==> src/rtl/cdb_arbiter.sv <==
// cdb_arbiter: completion arbiter between functional units and the CDB/ROB.
// Each FU source has one holding register. Up to NUM_PORTS held results are
// broadcast per cycle, and starved entries are promoted ahead of normal
// requests. A squash drops every held result.
// Optional feature macro: CDB_ROTATE_PRIORITY_EN. When it is defined, priority
// rotates from rr_ptr. When it is undefined, priority is fixed with index 0
// highest, and starvation promotion still applies.

`ifndef NUM_FU_ALU
`define NUM_FU_ALU 2
`endif
`ifndef NUM_FU_MULT
`define NUM_FU_MULT 1
`endif
`ifndef NUM_FU_LOAD
`define NUM_FU_LOAD 1
`endif
`ifndef N
`define N 2
`endif

package cdb_arbiter_pkg;
    typedef struct packed {
        logic [5:0]  dest_prn;
        logic [31:0] value;
    } CDB_PACKET;

    typedef struct packed {
        logic [4:0]  robn;
        logic        executed;
        logic        branch_taken;
        logic [31:0] target_addr;
    } FU_ROB_PACKET;
endpackage

module cdb_arbiter
    import cdb_arbiter_pkg::*;
#(
    parameter int NUM_SRC      = `NUM_FU_ALU + `NUM_FU_MULT + `NUM_FU_LOAD,
    parameter int NUM_PORTS    = `N,
    parameter int STARVE_LIMIT = 4,
    parameter int CNT_W        = $clog2(STARVE_LIMIT + 1)
) (
    input  logic               clock,
    input  logic               reset,
    input  logic               squash,
    input  logic [NUM_SRC-1:0] src_valid,
    input  logic [NUM_SRC-1:0] src_rob_only,
    input  CDB_PACKET          src_cdb [NUM_SRC],
    input  FU_ROB_PACKET       src_rob [NUM_SRC],
    output logic [NUM_SRC-1:0] src_ready,
    output CDB_PACKET          cdb_out [NUM_PORTS],
    output FU_ROB_PACKET       fu_rob_out [NUM_PORTS],
    output logic [NUM_SRC-1:0] grant_debug
);

    localparam int PTR_W = (NUM_SRC > 1) ? $clog2(NUM_SRC) : 1;
    localparam logic [PTR_W:0]   SRC_W = (PTR_W + 1)'(NUM_SRC);
    localparam logic [CNT_W-1:0] LIMIT = CNT_W'(STARVE_LIMIT);

    logic [NUM_SRC-1:0] held_valid;
    logic [NUM_SRC-1:0] held_rob_only;
    CDB_PACKET          held_cdb [NUM_SRC];
    FU_ROB_PACKET       held_rob [NUM_SRC];
    logic [CNT_W-1:0]   wait_cnt [NUM_SRC];

    logic [NUM_SRC-1:0] req;
    logic [NUM_SRC-1:0] starved;
    logic [NUM_SRC-1:0] granted;
    logic [NUM_SRC-1:0] capture;
    logic [PTR_W-1:0]   base;
    logic [PTR_W-1:0]   gidx;
    logic [PTR_W-1:0]   pidx;
    int                 n_grant;
    int                 n_port;

    // Map a priority offset to a source index, wrapping at NUM_SRC.
    function automatic logic [PTR_W-1:0] rot_idx(input logic [PTR_W-1:0] start, input int off);
        logic [PTR_W:0] sum;
        sum = {1'b0, start} + (PTR_W + 1)'(off);
        if (sum >= SRC_W) sum = sum - SRC_W;
        return sum[PTR_W-1:0];
    endfunction

`ifdef CDB_ROTATE_PRIORITY_EN
    logic [PTR_W-1:0] rr_ptr;
    logic [PTR_W-1:0] rr_next;
    int               last_off;
    assign base    = rr_ptr;
    assign rr_next = rot_idx(rr_ptr, last_off + 1);
`else
    assign base = '0;
`endif

    assign req       = held_valid & ~{NUM_SRC{squash}};
    assign src_ready = (~held_valid | granted) & ~{NUM_SRC{squash}};
    assign capture   = src_valid & src_ready;
    assign grant_debug = granted;

    // Flag requesters that have waited long enough to jump the priority queue.
    always_comb begin
        starved = '0;
        for (int i = 0; i < NUM_SRC; i++) begin
            starved[i] = req[i] && (wait_cnt[i] == LIMIT);
        end
    end

    // Select up to NUM_PORTS winners: starved sources first, then everyone else, both in priority order.
    always_comb begin
        granted = '0;
        n_grant = 0;
        gidx    = '0;
        for (int j = 0; j < NUM_SRC; j++) begin
            gidx = rot_idx(base, j);
            if (starved[gidx] && n_grant < NUM_PORTS) begin
                granted[gidx] = 1'b1;
                n_grant++;
            end
        end
        for (int j = 0; j < NUM_SRC; j++) begin
            gidx = rot_idx(base, j);
            if (req[gidx] && !granted[gidx] && n_grant < NUM_PORTS) begin
                granted[gidx] = 1'b1;
                n_grant++;
            end
        end
    end

    // Pack winners onto ports in priority order; idle ports stay all-zero.
    always_comb begin
        for (int k = 0; k < NUM_PORTS; k++) begin
            cdb_out[k]    = '0;
            fu_rob_out[k] = '0;
        end
        n_port = 0;
        pidx   = '0;
`ifdef CDB_ROTATE_PRIORITY_EN
        last_off = 0;
`endif
        for (int j = 0; j < NUM_SRC; j++) begin
            pidx = rot_idx(base, j);
            if (granted[pidx]) begin
                for (int k = 0; k < NUM_PORTS; k++) begin
                    if (k == n_port) begin
                        cdb_out[k]             = held_rob_only[pidx] ? '0 : held_cdb[pidx];
                        fu_rob_out[k]          = held_rob[pidx];
                        fu_rob_out[k].executed = 1'b1;
                    end
                end
`ifdef CDB_ROTATE_PRIORITY_EN
                last_off = j;
`endif
                n_port++;
            end
        end
    end

    // Track occupancy and age of each holding register; reset and squash empty them all.
    always_ff @(posedge clock) begin
        if (reset || squash) begin
            held_valid <= '0;
            for (int i = 0; i < NUM_SRC; i++) wait_cnt[i] <= '0;
        end else begin
            for (int i = 0; i < NUM_SRC; i++) begin
                if (capture[i]) begin
                    held_valid[i] <= 1'b1;
                    wait_cnt[i]   <= '0;
                end else if (granted[i]) begin
                    held_valid[i] <= 1'b0;
                    wait_cnt[i]   <= '0;
                end else if (held_valid[i] && wait_cnt[i] != LIMIT) begin
                    wait_cnt[i] <= wait_cnt[i] + CNT_W'(1);
                end
            end
        end
    end

    // Load result payloads only when a source is accepted, so held data is never overwritten.
    always_ff @(posedge clock) begin
        for (int i = 0; i < NUM_SRC; i++) begin
            if (capture[i]) begin
                held_rob_only[i] <= src_rob_only[i];
                held_cdb[i]      <= src_cdb[i];
                held_rob[i]      <= src_rob[i];
            end
        end
    end

`ifdef CDB_ROTATE_PRIORITY_EN
    // Move the rotating pointer just past the last winner whenever anything is granted.
    always_ff @(posedge clock) begin
        if (reset) begin
            rr_ptr <= '0;
        end else if (|granted) begin
            rr_ptr <= rr_next;
        end
    end
`endif

endmodule

==> config.mk <==
export PLATFORM = asap7
export DESIGN_NAME = cdb_arbiter
export DESIGN_NICKNAME = d
export VERILOG_FILES = /design/src/rtl/cdb_arbiter.sv
export SDC_FILE = /design/constraint.sdc
export NUM_CORES = 1
export LEC_CHECK = 0
export BUFFER_PORTS_ARGS = -buffer_cell BUFx2_ASAP7_75t_R
export CAP_MARGIN = 20
export CORE_ASPECT_RATIO = 1.25
export CORE_UTILIZATION = 35
export CORNER = TC
export CTS_CLUSTER_DIAMETER = 40
export DETAILED_ROUTE_END_ITERATION = 10
export GPL_TIMING_DRIVEN = 0
export PLACE_DENSITY_LB_ADDON = 0.2
export SLEW_MARGIN = 10
export SYNTH_ARGS = -nofsm -noshare
export SYNTH_HDL_FRONTEND = slang
export SYNTH_SLANG_ARGS = --single-unit
export TNS_END_PERCENT = 5
==> constraint.sdc <==
# times in ps, capacitances in fF
create_clock -name clock -period 1060 [get_ports clock]
set_input_delay 159 -clock clock [delete_from_list [all_inputs] [get_ports clock]]
set_output_delay 159 -clock clock [all_outputs]
set_load 0.5 [all_outputs]
==> impl_metrics.toml, run 1 <==
[routing]
vias = 19300
top_layer = "M6"
post-route-drc-count = 0
route.m3.wl_um = 3800
routedWlPerCell_um = 3.37
drt-total-wl_um = 8120
dr_wl_m4_um = 1100
m2_length_um = 2910
first_pass_iters = 4
vias_per_cell = 8.00
first_iter_violations = 342
postRouteAntennaNets = 0

[synthesis]
postSynthAreaPerCell_sq_um = 0.134
synth_cell_types = 34
synth_fp_nets = 2013
synth_warnings = 1
synthCells = 1694
yosysSeqAreaShare_pct = 41.6
netlist_area_sq_um = 227
ys_ff_latch = 324

[grt]
grt_start_max_net_pins = 23
grt.overflow.total = 0
groute.usage.overall_pct = 12.5
grt_first_pass_wirelength_um = 11400
grt_pass1_vias = 17600

[setup_path]
slowest_stage = "AOI22x1"
crit_chain = "BUFx3, OR2x2, OR4x1, BUFx3, AND5x1, OA31x2, AOI22x1, INVx2, NAND2x1, BUFx3, BUFx4f, AOI21x1, BUFx2"
cp-end-kind = "output pin"
crit_required_ps = 901
cp_common_cell = "BUFx3"
crit_fanout = 10
arrival_ps = 561
slowest_delay_ps = 40
cp-start-kind = "primary input"
crit_type = "in -> out"
reg2reg_slack_ps = 573

[power_and_ir_drop]
power_density_nw_per_um2 = 3340
power.switching_uw = 254
p_comb_share_pct = 17.8
vdd_drop_max_mv = 1.11
p_int_uw = 667
totalPowerFinal_uw = 921
leakage_uw = 0.257
clock_power_share_pct = 30.6
seq_power_share_pct = 51.6
switching_share_pct = 27.6

[final_layout]
register_area_sq_um = 94.5
multi_input_comb_area_sq_um = 115
drive_above_1_share_pct = 44.3
fillers = 3354
finish.utilization_pct = 42.8
final_net_count = 2510
layout_common_cells = "601 x BUFx2, 324 x DFFHQNx1, 238 x AO21x1"
final_common_cell = "BUFx2"
diodes = 0
area_delta_synth_final_pct = 21.5

[clock_network]
cts_tree = "built"
clk_pin_slew_ps = 18
cts-root-buf = "BUFx8"
h-tree-depth = 1
clk_latency_ps = 93
cts.sinks = 324
cts_buffers = 20
postCtsResizedCells = 0
cts_setup_buffers = 0
ctsHoldBuffers = 0
cts_buffer_depth = 3

[sta]
tightestPinTransition_ps = 171
fin_worst_skew_ps = 9.09
rsz0062_at_grt = "false"
hold_viol = 0
fin_setup_tns_ps = 0
slew_violations = 0
period_minus_slack_ps = 720
fmax_mhz = 1390
finalCritPeriodShare_pct = 68.0
worst_hold_slack_ps = 56.4
setup_viol = 0
fin_ws_ps = 340
relSlewSlack_pct = 46.7

[floorplan]
ios = 481
die_w_um = 24.8
start_util_pct = 35.3
die_h_um = 30.5
core_area_sq_um = 645
rows = 105
dieArea_sq_um = 756

[place]
hpwl_um = 6330
dpl_worst_slack_ps = 344
finalWeightedCongestion = 0.591
io_buffer_count = 475

[status]
status = "finished clean"

[run]
drv_cap = 0

[hold_path]
hp-class = "reg -> reg"
per-stage QoR:
| step | area [sq um] | std cells |
|---|---|---|
| finish | 276 | 2412 |
| global route | 276 | 2412 |
| CTS | 276 | 2412 |
| detailed placement | 268 | 2379 |
| global placement | 268 | 2379 |
| floorplan | 227 | 1694 |
kinds of logic after synthesis:
| logic type | Yosys count | share of synthesized area (%) |
|---|---|---|
| compound gates | 662 | 34.0 |
| flops | 324 | 41.6 |
| fa+ha+maj | 3 | 0.173 |
| xor+xnor | 1 | 0.0706 |
| simple gates | 419 | 16.3 |
| buf+inv | 285 | 7.85 |
cells in the mapped netlist, drive strengths merged:
library cell | count | area (sq um)
DFFHQN | 324 | 94.5
AO21 | 238 | 20.8
NOR2 | 210 | 18.4
BUF | 155 | 12.1
INV | 130 | 5.72
OA222 | 114 | 19.9
OA21 | 95 | 9.70
OAI21 | 94 | 11.0
OR3 | 86 | 7.52
AOI21 | 69 | 8.05
AND2 | 44 | 3.91
AND3 | 40 | 3.50
OA22 | 38 | 5.54
NAND2 | 16 | 1.40
OR4 | 9 | 0.919
OR2 | 7 | 0.612
AO32 | 4 | 0.467
AND4 | 3 | 0.306
AO31 | 3 | 0.700
MAJ | 3 | 0.394
AND5 | 2 | 0.233
OA211 | 2 | 0.233
OA31 | 2 | 0.437
OR5 | 2 | 0.233
AO221 | 1 | 0.146
AOI221 | 1 | 0.204
AOI22 | 1 | 0.146
XOR2 | 1 | 0.160
power groups by stage:
| stage | logic, uW | clock network (uW) | registers, uW |
|---|---|---|---|
| after floorplan | 116 | 0 | 479 |
| after global placement | 163 | 0 | 486 |
| after detailed placement | 163 | 0 | 486 |
| after CTS | 164 | 284 | 476 |
| after global routing | 172 | 295 | 478 |
| final | 164 | 282 | 475 |
sequential cells by signal, summed over array words and instances (netlist names):
name           cells
held_cdb         152
held_valid         4
held_rob         152
held_rob_only      4
wait_cnt          12
critical path, delay by kind of cell:
| kind | cells | cell delay, ps |
|---|---|---|
| AO/OA/AOI/OAI | 3 | 88 |
| AND/OR/NAND/NOR | 4 | 123 |
| buffers and inverters | 6 | 180 |
worst paths after layout:
path | from | end | depth (start not counted)
max | squash | fu_rob_out[48] | 13
min | wait_cnt[1][2]$_SDFFCE_PN0P_ | wait_cnt[1][2]$_SDFFCE_PN0P_ | 1
min reg2reg | wait_cnt[1][2]$_SDFFCE_PN0P_ | wait_cnt[1][2]$_SDFFCE_PN0P_ | 1
max reg2reg | held_valid[2]$_SDFFE_PP0P_ | held_rob[3][22]$_DFFE_PP_ | 10
metal layers:
layer | vias to the layer above | global-route usage (%)
M7 | - | 0
M6 | 0 | 0
M5 | 4 | 3.01
M4 | 232 | 5.35
M3 | 1532 | 25.1
M2 | 10500 | 27.3
M1 | 7027 | -
cell type report:
| cell class | count | area share (%) |
|---|---|---|
| sequential | 324 | 34.2 |
| clock inverter | 3 | 0.211 |
| timing repair buffer | 475 | 12.5 |
| inverter | 130 | 2.07 |
| clock buffer | 30 | 2.71 |
| buffer | 155 | 4.39 |
| multi-input combinational | 1085 | 41.6 |
| tap | 210 | 2.22 |
No activity file was read; power rests on OpenSTA's default activity.
==> inputs of run 2 (changes only) <==
==> constraint.sdc (replaced) <==
# times in ps, capacitances in fF
create_clock -name clock -period 650 [get_ports clock]
set_input_delay 97.5 -clock clock [delete_from_list [all_inputs] [get_ports clock]]
set_output_delay 97.5 -clock clock [all_outputs]
set_load 0.5 [all_outputs]
==> run 2 against run 1 <==
Wire length hardly changed. Highest routed layer unchanged. Cell count is 0.12% higher. Combinational power is 63% higher. Largest power group unchanged. Worst setup slack worse by 320 ps. Sequential cell count stayed put. Critical path depth is 1 lower. Sequential share of layout area hardly changed. Register-to-register slack worse by 400 ps. Sequential power is 63% higher. Non-clock buffer count is 3 higher. Die area stayed put.
==> impl_metrics.toml, run 2 (same netlist as run 1, synthesis figures left out) <==
[power_and_ir_drop]
p_comb_share_pct = 17.8
power.switching_uw = 414
vdd_drop_max_mv = 1.80
leakage_uw = 0.258
power_density_nw_per_um2 = 5440
p_int_uw = 1090
switching_share_pct = 27.6
clock_power_share_pct = 30.6
seq_power_share_pct = 51.6

[final_layout]
layout_common_cells = "600 x BUFx2, 323 x DFFHQNx1, 238 x AO21x1"
final_net_count = 2513
area_delta_synth_final_pct = 21.6
reg_top3 = "held_cdb (152), held_rob (152), wait_cnt (12)"
postLayoutCellArea_sq_um = 276
drive_above_1_share_pct = 44.4
finish.utilization_pct = 42.9
final_cells = 2415
final_common_cell = "BUFx2"
diodes = 0
fillers = 3362

[sta]
fin_worst_skew_ps = 9.17
hold_viol = 0
fin_setup_tns_ps = 0
slew_violations = 0
fmax_mhz = 1580
period_minus_slack_ps = 634
finalCritPeriodShare_pct = 97.5
relSlewSlack_pct = 47.6
setup_viol = 0
tightestPinTransition_ps = 168

[floorplan]
die_w_um = 24.8
core_area_sq_um = 645
dieArea_sq_um = 756
die_h_um = 30.5
start_util_pct = 35.3
rows = 105
ios = 481

[clock_network]
cts_tree = "built"
cts_buffers = 20
clk_latency_ps = 93
ctsHoldBuffers = 0
cts_buffer_depth = 3
cts-root-buf = "BUFx8"
cts.sinks = 324
clk_pin_slew_ps = 19
h-tree-depth = 1

[grt]
groute.usage.overall_pct = 12.5
grt_start_max_net_pins = 23
grt_first_pass_wirelength_um = 11400
grt_pass1_vias = 17600
grt.overflow.total = 0

[place]
finalWeightedCongestion = 0.591
placed_cell_area_sq_um = 268
hpwl_um = 6330
dp_cells = 2379
io_buffer_count = 475

[setup_path]
cp-start-kind = "register"
crit_fanout = 10
arrival_ps = 536
cp-end-kind = "output pin"
crit_type = "reg -> out"
crit_required_ps = 553

[routing]
first_iter_violations = 338
postRouteAntennaNets = 0
route.m3.wl_um = 3800
first_pass_iters = 4
post-route-drc-count = 0
routedWlPerCell_um = 3.36
vias_per_cell = 8.00
m2_length_um = 2890
drt-total-wl_um = 8120
vias = 19300
dr_wl_m4_um = 1120

[hold_path]
hp-class = "in -> reg"

[status]
status = "finished clean"

[run]
drv_cap = 0
run 2: cell count changes in the layout (fill, tap and decap cells not counted):
cell and change:
BUFx3 +4, BUFx2 -1, DFFHQNx1 -1, DFFHQNx2 +1, OR4x1 -1, OR4x2 +1
run 2: worst paths after layout:
path / from / end / slack, ps / cells past startpoint
worst max register to register: held_valid[2]$_SDFFE_PP0P_ / held_rob[3][23]$_DFFE_PP_ / 173 / 10
worst max-delay path: held_valid[2]$_SDFFE_PP0P_ / cdb_out[69] / 16 / 12
worst min register to register: wait_cnt[1][2]$_SDFFCE_PN0P_ / wait_cnt[1][2]$_SDFFCE_PN0P_ / 57 / 1
worst min-delay path: src_rob[107] / held_rob[1][29]$_DFFE_PP_ / 24 / 2
run 2: cell type report:
cell class,count,area [sq um],area share (%)
Inverter,130,5.72,2.07
Buffer,154,12.0,4.36
Sequential cell,324,94.5,34.2
Multi-Input combinational cell,1085,115,41.6
Clock buffer,30,7.48,2.71
Clock inverter,3,0.583,0.211
Timing Repair Buffer,479,35.0,12.7
Tap cell,210,6.12,2.22
run 2: critical path: stages (launching register included):
cell and delay (ps):
DFFHQNx2 71, OR2x2 34, OR4x1 39, BUFx3 28
OAI21x1 23, AO31x2 29, BUFx2 35, OR3x1 23
BUFx3 31, BUFx2 43, OA222x2 46, OAI21x1 12
BUFx2 21
run 2: power groups by stage:
| stage | Combinational, uW | Sequential (uW) | Clock, uW |
|---|---|---|---|
| 2_1_floorplan | 189 | 782 | 0 |
| 3_3_place_gp | 265 | 792 | 0 |
| 3_5_place_dp | 266 | 793 | 0 |
| 4_1_cts | 268 | 776 | 464 |
| 5_1_grt | 281 | 780 | 481 |
| 6_report | 267 | 775 | 460 |
run 2: routing by layer:
| layer | track usage, % | vias to the layer above | part of all wire [%] |
|---|---|---|---|
| M1 | - | 7033 | - |
| M3 | 25.1 | 1539 | 47 |
| M2 | 27.3 | 10500 | 36 |
| M7 | 0 | - | 0 |
| M6 | 0 | 0 | 0.012 |
| M4 | 5.35 | 250 | 14 |
| M5 | 3.01 | 4 | 3.8 |
run 2: timing repair:
action | 4_1_cts | 5_1_grt
gates resized for setup | 0 | 2
setup endpoints to repair | 0 | 73
setup buffers | 0 | 4
run 2: per-stage QoR:
| stage | hold WS [ps] | power, uW | setup WS, ps |
|---|---|---|---|
| global placement | 56.7 | 1060 | 55.6 |
| floorplan | 54.9 | 971 | 136 |
| global route | 17.6 | 1540 | -0.0975 |
| finish | 23.8 | 1500 | 16.3 |
| detailed placement | 56.8 | 1060 | 56.7 |
| CTS | 20.1 | 1510 | 2.43 |
